--- config.mk ---
export PLATFORM = asap7
export DESIGN_NAME = frame_capture_ctrl
export DESIGN_NICKNAME = d
export VERILOG_FILES = /design/src/rtl/frame_capture_ctrl.sv
export SDC_FILE = /design/constraint.sdc
export NUM_CORES = 1
export LEC_CHECK = 0
export BUFFER_PORTS_ARGS = -buffer_cell BUFx4_ASAP7_75t_R
export CAP_MARGIN = 20
export CELL_PAD_IN_SITES_DETAIL_PLACEMENT = 1
export CELL_PAD_IN_SITES_GLOBAL_PLACEMENT = 2
export CORE_MARGIN = 1
export CORE_UTILIZATION = 33
export CORNER = TC
export DETAILED_ROUTE_END_ITERATION = 12
export PLACE_DENSITY_LB_ADDON = 0.25
export REMOVE_ABC_BUFFERS = 1
export SYNTH_ARGS = -nofsm -noshare
export SYNTH_HDL_FRONTEND = slang
export SYNTH_SLANG_ARGS = --single-unit
export TNS_END_PERCENT = 5
--- constraint.sdc ---
# times in ps, capacitances in fF
create_clock -name clk -period 297 [get_ports clk]
set_input_delay 44.55 -clock clk [delete_from_list [all_inputs] [get_ports clk]]
set_output_delay 44.55 -clock clk [all_outputs]
set_load 0.5 [all_outputs]
--- src/rtl/frame_capture_ctrl.sv ---
// Frame capture controller: arms on command, waits for a frame-start sync and
// streams one RGB565 frame (or back-to-back frames) into a linear frame buffer.
module frame_capture_ctrl #(
  parameter int IMG_W  = 640,
  parameter int IMG_H  = 480,
  parameter int ADDR_W = 19
) (
  input  logic              clk,
  input  logic              reset,
  input  logic              cmd_start,
  input  logic              cmd_continuous,
  input  logic              cmd_abort,
  input  logic [ADDR_W-1:0] base_addr,
  input  logic              img_valid,
  input  logic              img_sync,
  input  logic [15:0]       img_data,
  output logic              img_ready,
  output logic              wr_valid,
  output logic [ADDR_W-1:0] wr_addr,
  output logic [15:0]       wr_data,
  input  logic              wr_ready,
  output logic              busy,
  output logic              frame_done,
  output logic              frame_err,
  output logic [7:0]        frame_count
);

  localparam int COL_W  = (IMG_W > 1) ? $clog2(IMG_W) : 1;
  localparam int LINE_W = (IMG_H > 1) ? $clog2(IMG_H) : 1;
  localparam logic [COL_W-1:0]  COL_LAST  = COL_W'(IMG_W - 1);
  localparam logic [LINE_W-1:0] LINE_LAST = LINE_W'(IMG_H - 1);

  typedef enum logic [1:0] {IDLE, WAIT_SYNC, CAPTURE, FLUSH} state_t;

  state_t            state, state_next;
  logic [ADDR_W-1:0] base_q;
  logic [ADDR_W-1:0] pix_addr;
  logic              cont_q;
  logic [COL_W-1:0]  col_cnt;
  logic [LINE_W-1:0] line_cnt;
  logic              accept, last_pixel, final_hs, short_frame, frame_start;

  assign accept      = (state == CAPTURE) && img_valid && img_ready;
  assign last_pixel  = accept && (col_cnt == COL_LAST) && (line_cnt == LINE_LAST);
  assign final_hs    = (state == FLUSH) && wr_valid && wr_ready;
  assign short_frame = (state == CAPTURE) && img_sync;
  assign frame_start = ((state == WAIT_SYNC) && img_sync) || short_frame;
  assign busy        = (state != IDLE);

  always_comb begin
    img_ready = 1'b0;
    case (state)
      IDLE, WAIT_SYNC: img_ready = 1'b1;
      CAPTURE:         img_ready = !wr_valid || wr_ready;
      default:         img_ready = 1'b0;
    endcase
  end

  always_ff @(posedge clk) begin
    if (reset) state <= IDLE;
    else       state <= state_next;
  end

  // Abort wins over every other request; a short frame keeps us in CAPTURE.
  always_comb begin
    state_next = state;
    if (cmd_abort) begin
      state_next = IDLE;
    end else begin
      case (state)
        IDLE:      if (cmd_start) state_next = WAIT_SYNC;
        WAIT_SYNC: if (img_sync) state_next = CAPTURE;
        CAPTURE:   if (!img_sync && last_pixel) state_next = FLUSH;
        FLUSH:     if (final_hs) state_next = cont_q ? WAIT_SYNC : IDLE;
        default:   state_next = IDLE;
      endcase
    end
  end

  // pix_addr tracks base + line*IMG_W + col incrementally, so no multiplier.
  always_ff @(posedge clk) begin
    if (reset) begin
      base_q      <= '0;
      cont_q      <= 1'b0;
      pix_addr    <= '0;
      col_cnt     <= '0;
      line_cnt    <= '0;
      wr_valid    <= 1'b0;
      wr_addr     <= '0;
      wr_data     <= '0;
      frame_done  <= 1'b0;
      frame_err   <= 1'b0;
      frame_count <= '0;
    end else begin
      frame_done <= final_hs && !cmd_abort;
      frame_err  <= short_frame && !cmd_abort;
      if (final_hs && !cmd_abort) frame_count <= frame_count + 8'd1;
      if ((state == IDLE) && cmd_start && !cmd_abort) begin
        base_q <= base_addr;
        cont_q <= cmd_continuous;
      end
      if (!cmd_abort) begin
        if (frame_start) begin
          col_cnt  <= '0;
          line_cnt <= '0;
          pix_addr <= base_q;
        end else if (accept) begin
          pix_addr <= pix_addr + ADDR_W'(1);
          if (col_cnt == COL_LAST) begin
            col_cnt  <= '0;
            line_cnt <= (line_cnt == LINE_LAST) ? '0 : line_cnt + LINE_W'(1);
          end else begin
            col_cnt <= col_cnt + COL_W'(1);
          end
        end
      end
      if (cmd_abort) begin
        wr_valid <= 1'b0;
      end else if (accept && !img_sync) begin
        wr_valid <= 1'b1;
        wr_addr  <= pix_addr;
        wr_data  <= img_data;
      end else if (wr_ready) begin
        wr_valid <= 1'b0;
      end
    end
  end

endmodule

Word level (Yosys, flattened, before mapping)
Index checks and enable logic that the tools add are counted.
{"block": "word_totals", "register_bits": 106, "inputBits": 43, "output_inout_bits": 48, "wordCells": 74}
{"block": "op_classes", "addsub": 4, "n_eq_ne": 9, "muxes": 18, "bitwise": 1, "reduce_logical": 30}
{"cell": "19-bit 2-to-1 mux", "count": 2}
{"cell": "9-bit 2-to-1 mux", "count": 4}
{"cell": "10-bit 2-to-1 mux", "count": 3}
{"cell": "19-bit by 1-bit adder with 19-bit output (second input constant)", "count": 1}
{"cell": "1-bit logical AND", "count": 14}
{"cell": "10-bit by 1-bit adder with 10-bit output (second input constant)", "count": 1}
{"cell": "10-bit == test (second input constant)", "count": 1}
{"cell": "9-bit by 1-bit adder with 9-bit output (second input constant)", "count": 1}
{"cell": "9-bit == test (second input constant)", "count": 1}
{"cell": "8-bit by 1-bit adder with 8-bit output (second input constant)", "count": 1}
{"cell": "2-bit 2-to-1 mux", "count": 4}
{"cell": "2-bit one-hot mux with 4 select lines", "count": 1}
{"cell": "2-bit nonzero test", "count": 4}
{"cell": "2-bit != test (second input constant)", "count": 3}
{"cell": "2-bit == test (second input constant)", "count": 2}
{"cell": "2-bit AND reduction", "count": 2}
{"cell": "4-bit AND reduction", "count": 1}
{"cell": "2-bit OR reduction", "count": 2}
{"cell": "1-bit logical NOT", "count": 3}
{"cell": "1-bit 2-to-1 mux", "count": 3}
{"cell": "3-bit AND reduction", "count": 1}
{"cell": "2-bit by 1-bit == test with 1-bit output (second input constant)", "count": 1}
{"cell": "2-bit logical NOT", "count": 1}
{"cell": "1-bit logical OR", "count": 2}
{"cell": "other kinds (3)", "count": 3}

Longest topological paths before layout
Gate-level depths: netlist of run 1.
{"block": "depth", "ltp_word": 9, "mapped_depth": 8, "mapped_depth_nobuf": 5}

Worst setup path after synthesis of run 1
OpenSTA, ideal clock, no wires.
{"block": "synth_path", "path_kind": "reg-to-reg", "start": "register pix_addr[2]", "end": "register pix_addr[15]", "setup_time_ps": 20.5, "t_arrival_ps": 288.3, "t_required_ps": 276.5, "slack_ps": -11.8, "path_stages_with_launch": 8, "n_path_buf": 2, "synth_period_minus_slack_ps": 308.8, "path_cell_list": "DFFHQNx1 -> BUFx6f -> OR4x1 -> OR5x1 -> BUFx3 -> OR4x1 -> NAND3x1 -> AND4x2"}
{"block": "synth_via", "elab_chain_cells": 3}
{"element": "start, declared", "line_no": "37", "text": "logic [ADDR_W-1:0] pix_addr;"}
{"element": "start signal, assigned", "line_no": "106", "text": "pix_addr <= base_q;"}
{"element": "start signal, assigned", "line_no": "108", "text": "pix_addr <= pix_addr + ADDR_W'(1);"}
{"element": "19-bit by 1-bit adder with 19-bit output", "line_no": "108"}
{"element": "19-bit 2-to-1 mux", "line_no": "107", "text": "end else if (accept) begin"}
{"element": "19-bit 2-to-1 mux", "line_no": "103", "text": "if (frame_start) begin"}
Every way passes these cells. The select of a mux whose other input is x is not followed.
A chain may end at the register's enable or synchronous reset.

Worst setup path after layout of run 1
{"block": "layout_path", "start": "register state[1]", "end": "register line_cnt[6]"}
{"block": "layout_via", "elab_chain_cells": 6, "word_cells_on_any_way": 14, "classes_between": "2 x eq/ne; 2 x mux; 10 x reduce/logical"}
{"element": "start, declared", "line_no": "35", "text": "state_t state, state_next;"}
{"element": "start signal, assigned", "line_no": "61", "text": "else state <= state_next;"}
{"element": "2-bit by 1-bit == test with 1-bit output or 2-bit logical NOT (tied branches)", "line_no": "47, 52"}
{"element": "2-bit OR reduction", "line_no": "52", "text": "case (state)"}
{"element": "1-bit one-hot mux with 2 select lines", "line_no": "52"}
{"element": "1-bit logical AND", "line_no": "43", "text": "assign accept = (state == CAPTURE) && img_valid && img_ready;"}
{"element": "2-bit nonzero test (no source line)"}
{"element": "3-bit AND reduction (no source line)"}
{"element": "end signal, assigned", "line_no": "111", "text": "line_cnt <= (line_cnt == LINE_LAST) ? '0 : line_cnt + LINE_W'(1);"}
{"element": "end, declared", "line_no": "40", "text": "logic [LINE_W-1:0] line_cnt;"}
Parallel ways exist; a longest one is shown, timed or not.

==> results.txt, run 1 <==
R2R depth = 7
number of fill cells = 1379
Final Instance Count excl. Fillers = 818
total gr overflow = 0
unrepaired setup endpoints after global routing = yes
Hold Crit Depth = 2
post-route cell area = 92.0 um^2
CTS Hold Bufs = 0
final setup vio count = 0
Synth area leader = DFFHQNx1
Clock Sinks = 106
Hold Path Origin = img_sync
PD cells = 9080 nW/um^2
CTS clk-pin slew, worst paths = 32 ps
Setup Skew = 5.71 ps
most common cell after layout, fill and taps aside = DFFHQNx1
most area-consuming cells after synthesis = DFFHQNx1, OA211x2, OR3x1, NAND2x1, INVx1
VDD IR max = 3.14 mV
Seq cells post-synth = 106
Final period util = 99.3%
# rows = 55
Crit. End Element = register
largest net degree at the start of global routing = 41
Rel. slew slack = 72.7%
worst reg2reg path startpoint = state[1]
Final Hold Fails = 0
Worst setup SP type = register
fin util = 41.3%
outcome = complete, no violations
1st-pass router iterations = 2
Post-DRT Antenna Nets = 0
share of cells above drive strength 1 = 39.7%
cells after synthesis = 592
post-synth top area share = 41.2%
Initial Utilization = 33.7%
Diodes inserted = 0
CP cell instances = BUFx6f, OR5x1, BUFx3, OA31x2, BUFx3, OR4x1, AND3x1
most frequent cells in the layout = DFFHQNx1, BUFx4, INVx1
Die Span X = 17.1 um
CP max FO = 9
Placed Instances = 800
area delta synth->final = 22.5%
die area = 292 um^2
min cycle time layout = 295 ps
register area share after synthesis = 41.2%
R2R Path End = line_cnt[6]
worst slew pin tran = 87.3 ps
GRT Resource Usage Total = 7.54%
Syn Area/Cell = 0.127 um^2
vias in the first global route = 5667
M2 Usage GRT = 17.7%
Root Driver = BUFx4
static leakage = 96.6 nW
CP Class = register to register
Initial DRC Count = 110
HPWL Detailed = 1320 um
wire per inst = 2.20 um
DR vias/cell = 7.05
final wirelength = 1800 um
NumNets Final = 746
Hold WS = 6.67 ps
Register Area = 30.9 um^2
Worst path max stage delay = 68 ps
vias = 5769
DP Area = 89.1 um^2
GR Layer Usage M4 = 1.84%
Unique masters post-synth = 33
Worst EP arrival = 362 ps
RePlAce Congestion = 0.537
DRC = 0
Clock Latency Late Sink = 68 ps
Multi-input gate area = 37.5 um^2
TritonCTS clock tree = done
FMAX = 3390 MHz
IO Pins = 91
M3 GRT Util = 15.2%
first-pass GRT wire length = 2820 um
most used cell along the critical path = BUFx3
synthesized area = 75.1 um^2
Slowest-stage cell, CP = DFFHQNx1
Max Slew Vio Count = 0
Max Cap Viol = 0
H-tree Lvls = 3
synth warn = 1
I/O Buffers = 90
Die H = 17.1 um
WP data required = 364 ps
Num CTS Buffers = 9
reg-to-reg slack, setup = 2 ps
buffer depth of the longest clock path = 2
busiest metal layer after global routing = M2
hold endpoint = frame_err
core box area = 223 um^2
worst min path class = input port to register
worst max-delay path by stage:
stage,startpoint,to,slack (ps),depth (start not counted)
6_report,state[1],line_cnt[6],2,7
5_1_grt,state[1],line_cnt[6],-5,7
4_1_cts,state[0],line_cnt[3],0.1,5
3_5_place_dp,state[1],frame_count[6],1,6
3_3_place_gp,state[1],frame_count[6],4,6
2_1_floorplan,state[0],line_cnt[8],-75,5
layout make-up:
class                   instances  share of cell area [%]
repair buffers                142                    15.4
inverters                      79                    3.77
flip-flops and latches        106                    33.6
clock inverters                 3                   0.349
well taps                     110                    3.49
multi-input cells             365                    40.8
clock buffers                  13                    2.65
registers in the layout (all words and copies together) (netlist names):
register	cells
line_cnt	9
base_q	19
wr_addr	19
frame_done	1
wr_valid	1
cont_q	1
col_cnt	10
wr_data	16
frame_err	1
state	2
frame_count	8
pix_addr	19
power breakdown:
group	leakage [nW]	switching (mW)	internal (mW)	total, mW
logic	69.3	0.0337	0.0365	0.0703
clock network	3.94	0.154	0.176	0.330
registers	23.3	0.00602	0.429	0.435
total	96.6	0.194	0.642	0.836
per-stage QoR:
step | power, mW | setup slack, ps | setup TNS (ps)
after floorplan | 0.490 | -74.7 | -3273
after global placement | 0.524 | 3.99 | 0
after detailed placement | 0.525 | 1.34 | 0
after CTS | 0.842 | 0.132 | 0
after global routing | 0.857 | -4.54 | -13.2
final | 0.836 | 2.05 | 0
layer usage:
metal  routed length (um)  share of wire, %  vias up
M7                      0                 0        -
M6                      0                 0        0
M5                     49               2.7        0
M4                    118               6.6       49
M3                    870                48      244
M2                    762                42     3195
M1                      -                 -     2281
synth_stat cells (all sizes together):
library cell	number
AND2	10
AND3	29
AND4	8
AND5	3
AO21	22
AO221	1
AO31	4
AO32	3
AOI21	10
AOI211	3
BUF	42
DFFHQN	106
INV	79
NAND2	51
NAND3	1
NOR2	18
NOR3	1
OA21	20
OA211	62
OA31	2
OA33	2
OAI21	13
OAI22	1
OR2	11
OR3	60
OR4	13
OR5	10
XNOR2	3
XOR2	4
what timing repair did:
action	CTS	global route
pin swaps	1	4
setup endpoints to repair	2	16
gates resized for setup	0	2
setup buffers	2	0
logic make-up after synthesis:
| kind of cell | after synthesis | synth area share [%] |
|---|---|---|
| and+or+nand+nor | 215 | 26.2 |
| DFF | 106 | 41.2 |
| AOI/OAI and AO/OA | 143 | 22.3 |
| buffers and inverters | 121 | 8.89 |
| xor gates and xnor gates | 7 | 1.50 |
critical path: cells and delay by family, from the launching register on:
kind / cells / cell delay [ps]
flops: 1 / 68
buf+inv: 3 / 83
compound gates: 1 / 29
simple gates: 3 / 113
Power figures use the tool's default switching activity.
==> run 2: changes to the inputs <==
- ABC_CLOCK_PERIOD_IN_PS: not set -> 297
- PLACE_DENSITY_LB_ADDON: 0.25 -> 0.1
- RECOVER_POWER: not set -> 50
==> run 2 against run 1 <==
  * Flip-flop and latch count unchanged
  * Final area up 0.27%
  * Largest power group unchanged
  * First-iteration DRC count up 30%
  * Total power down 3.9%
==> results.txt, run 2 (same netlist as run 1, synthesis figures left out) <==
Clock Sinks = 106
core box area = 223 um^2
PD cells = 8710 nW/um^2
Final period util = 99.3%
Crit. End Element = register
vias = 5645
die area = 292 um^2
worst slew pin tran = 90.1 ps
most common cell after layout, fill and taps aside = DFFHQNx1
vias in the first global route = 5604
CP Class = register to register
Clock Latency Late Sink = 69 ps
wire per inst = 2.20 um
first-pass GRT wire length = 2820 um
GRT Resource Usage Total = 7.60%
CTS Hold Bufs = 0
Final Hold Fails = 0
min cycle time layout = 295 ps
setup TNS = 0 ps
CTS clk-pin slew, worst paths = 32 ps
NumNets Final = 750
DR vias/cell = 6.87
Die H = 17.1 um
DP Area = 89.5 um^2
fin util = 41.4%
Power, Total = 803 uW
TritonCTS clock tree = done
DRC = 0
HPWL Detailed = 1330 um
largest net degree at the start of global routing = 41
Die Span X = 17.1 um
Worst setup SP type = register
most frequent cells in the layout = DFFHQNx1, BUFx4, INVx1
unrepaired setup endpoints after global routing = yes
M2 Routed Length = 791 um
M4 WL = 129 um
static leakage = 97.6 nW
worst min path class = input port to register
CP max FO = 12
final setup vio count = 0
post-route cell area = 92.3 um^2
RePlAce Congestion = 0.551
# rows = 55
FMAX = 3390 MHz
Post-DRT Antenna Nets = 0
Worst EP arrival = 352 ps
1st-pass router iterations = 4
VDD IR max = 2.43 mV
Root Driver = BUFx4
IO Pins = 91
final wirelength = 1810 um
number of fill cells = 1404
share of cells above drive strength 1 = 39.7%
total gr overflow = 0
I/O Buffers = 90
H-tree Lvls = 3
WP data required = 354 ps
Initial Utilization = 33.7%
Setup Skew = 5.58 ps
Rel. slew slack = 71.8%
Num CTS Buffers = 9
Initial DRC Count = 143
Max Slew Vio Count = 0
area delta synth->final = 22.9%
biggest regs = base_q (19), pix_addr (19), wr_addr (19)
Diodes inserted = 0
M3 wire len = 845 um
Max Cap Viol = 0
outcome = complete, no violations
buffer depth of the longest clock path = 2
==> run 2: report_power, final <==
group	internal, mW	switching (mW)	leakage (nW)	total, mW
Combinational	0.0375	0.0338	71.1	0.0713
Clock	0.137	0.160	3.21	0.297
Sequential	0.429	0.00605	23.3	0.435
Total	0.604	0.199	97.6	0.803
==> run 2: metrics by stage <==
stage / setup slack [ps] / std cells / hold WS, ps
2_1_floorplan: -74.7 / 550 / 39.3
3_3_place_gp: 1.65 / 804 / 66.4
3_5_place_dp: -3.92 / 804 / 67.9
4_1_cts: 0.427 / 821 / 1.61
5_1_grt: -6.95 / 822 / 1.07
6_report: 2.07 / 822 / 4.65
==> run 2: metal layers <==
layer / GRT usage (%) / up-vias / part of all wire [%]
M1: - / 2289 / -
M2: 18.0 / 3103 / 44
M3: 15.1 / 214 / 47
M4: 1.94 / 39 / 7.1
M5: 1.99 / 0 / 2.1
M6: 0 / 0 / 0
M7: 0 / - / 0
==> run 2: final cells by class <==
type	count	area [um^2]	area share, %
multi-input cells	365	37.5	40.6
well taps	110	3.21	3.48
flip-flops and latches	106	30.9	33.5
inverters	79	3.47	3.76
clock buffers	12	1.91	2.07
clock inverters	4	0.437	0.474
repair buffers	146	14.8	16.1
==> run 2: timing repair <==
action | CTS | global route
gates resized for setup | 1 | 2
pin swaps | 1 | 9
endpoints found under the hold margin | 0 | 0
setup buffers | 1 | 1
setup endpoints to repair | 4 | 23
==> run 2: critical path, stage by stage (launching register included) <==
cell and delay [ps]:
DFFHQNx1 69, XNOR2x2 43, OR3x1 40, BUFx6f 25, NAND2x1 15, BUFx6f 27
AND5x1 43, OR3x1 18
==> run 2: final timing paths <==
path | start | to | slack [ps] | depth (start not counted)
max | state[0] | pix_addr[11] | 2 | 7
max reg2reg | state[0] | pix_addr[11] | 2 | 7
min reg2reg | frame_count[7] | frame_count[7] | 67 | 3
min | img_sync | frame_err | 5 | 2
==> run 3: changes to the inputs <==
- ABC_AREA: not set -> 1
- CORE_UTILIZATION: 33 -> 34
- PLACE_DENSITY: not set -> 0.77
- PLACE_DENSITY_LB_ADDON: 0.1 -> not set
==> run 3 against run 2 <==
  * Wire length shrank 10%
  * Combinational power is 15% higher
  * Critical path depth increased by 1
  * Sequential share of layout area decreased by 0.37 points
  * Highest routed layer unchanged
  * Worst hold slack gained 6.6 ps
  * Clock skew down 0.79 ps
  * Non-clock buffer count shrank 16
  * Maximum frequency grew 4.9%
  * First-iteration DRC count fell by 35%
  * Utilization grew 0.31 points
==> results.txt, run 3 <==
1st-pass router iterations = 4
Die H = 17.1 um
post-route cell area = 93.3 um^2
pre-CTS WS = 17.4 ps
TritonCTS clock tree = done
Setup Skew = 4.80 ps
Num CTS Buffers = 9
final wirelength = 1620 um
PD cells = 8700 nW/um^2
HPWL Detailed = 1210 um
Top FF cell, synth = DFFHQNx1
Seq cells post-synth = 106
synthesized area = 77.5 um^2
fin util = 41.7%
Rel. slew slack = 55.3%
Root Driver = BUFx4
Diodes inserted = 0
Worst EP arrival = 333 ps
M4 WL = 84 um
buffer depth of the longest clock path = 2
VDD IR max = 2.25 mV
wire per inst = 1.94 um
DP Area = 89.8 um^2
post-synth top area share = 39.9%
WP data required = 349 ps
Die Span X = 17.1 um
Top Layer Used = M5
most area-consuming cells after synthesis = DFFHQNx1, OA21x2, AOI21x1, NAND2x1, NOR2x1
Setup Fix Bufs, Post-CTS = 0
Post-DRT Antenna Nets = 0
outcome = complete, no violations
Initial Utilization = 34.6%
Clock Sinks = 106
I/O Buffers = 90
GRT Resource Usage Total = 6.97%
CTS clk-pin slew, worst paths = 32 ps
Synth area leader = DFFHQNx1
total gr overflow = 0
Initial DRC Count = 93
die area = 292 um^2
DR vias/cell = 6.41
synth warn = 1
unrepaired setup endpoints after global routing = no
register area share after synthesis = 39.9%
count leader, synth = DFFHQNx1
Final Hold Fails = 0
share of cells above drive strength 1 = 38.5%
most used cell along the critical path = INVx1
vias in the first global route = 5395
min cycle time layout = 281 ps
biggest regs = base_q (19), pix_addr (19), wr_addr (19)
Post-CTS Resized = 0
# rows = 55
worst min path class = input port to register
DRC = 0
Slowest-stage cell, CP = DFFHQNx1
ys async rst share = 0%
worst setup margin = 15.9 ps
static leakage = 93.7 nW
Crit. End Element = register
most frequent cells after synthesis = DFFHQNx1, INVx1, OA21x2
H-tree Lvls = 3
top cell family by delay on the critical path = simple AND/OR/NAND/NOR gates
Hold WS = 11.2 ps
CTS Hold Bufs = 6
most frequent cells in the layout = DFFHQNx1, BUFx4, INVx1
Final period util = 94.6%
Worst setup SP type = register
Placed Instances = 802
number of fill cells = 1405
Max Cap Viol = 0
IO Pins = 91
Clock Latency Late Sink = 68 ps
RePlAce Congestion = 0.556
M2 Routed Length = 679 um
NumNets Final = 763
CP bufs+invs = 3
M3 wire len = 808 um
CP cell instances = INVx1, NAND2x1, NOR2x1, AND3x1, INVx1, BUFx6f, OR3x1, AOI21x1
core box area = 224 um^2
first-pass GRT wire length = 2610 um
FMAX = 3560 MHz
Unique masters post-synth = 26
largest net degree at the start of global routing = 41
cells after synthesis = 612
CP Class = register to register
CP max FO = 14
worst slew pin tran = 143 ps
Syn Area/Cell = 0.127 um^2
most common cell after layout, fill and taps aside = DFFHQNx1
Max Slew Vio Count = 0
setup TNS = 0 ps
Power, Total = 812 uW
Worst path max stage delay = 67 ps
final setup vio count = 0
vias = 5356
Final Instance Count excl. Fillers = 835
area delta synth->final = 20.4%
==> run 3: cell types whose count changed after synthesis, sizes merged, moves of 14 or more <==
cell   change
OR3       -48
OA21      +47
AOI21     +40
OA211     -40
NOR2      +32
INV       +14
==> run 3: final cells by class <==
cell class / count / area [um^2] / area share (%)
sequential: 106 / 30.9 / 33.1
timing repair buffer: 130 / 12.9 / 13.8
multi-input combinational: 380 / 39.8 / 42.7
clock inverter: 1 / 0.102 / 0.109
inverter: 93 / 4.11 / 4.41
clock buffer: 15 / 2.22 / 2.38
tap: 110 / 3.21 / 3.44
==> run 3: per-layer routing <==
layer | track usage, % | vias to the layer above
M7 | 0 | -
M6 | 0 | 0
M5 | 1.94 | 0
M4 | 1.86 | 62
M3 | 14.6 | 162
M2 | 15.5 | 2927
M1 | - | 2205
==> run 3: logic make-up (layout without fill, tap and decap cells) <==
family                 after synthesis  after routing  share of synthesized area, %
AO/OA/AOI/OAI                      190            190                          27.1
XOR/XNOR                            12             12                          2.50
AND/OR/NAND/NOR                    178            178                          21.8
flip-flops                         106            106                          39.9
buffers and inverters              126            239                          8.68
==> run 3: final timing paths <==
kind | startpoint | end | slack (ps) | depth (start not counted)
worst max-delay path | state[1] | pix_addr[10] | 16 | 8
worst min-delay path | base_addr[7] | base_q[7] | 11 | 2
worst max register to register | state[1] | pix_addr[10] | 16 | 8
worst min register to register | wr_addr[6] | wr_addr[6] | 52 | 1
==> run 3: power by group <==
part           leakage (nW)  internal, mW  switching (mW)
Sequential             23.3         0.432         0.00730
Clock                  3.15         0.148           0.142
Combinational          67.2        0.0425          0.0397
Total                  93.7         0.622           0.189
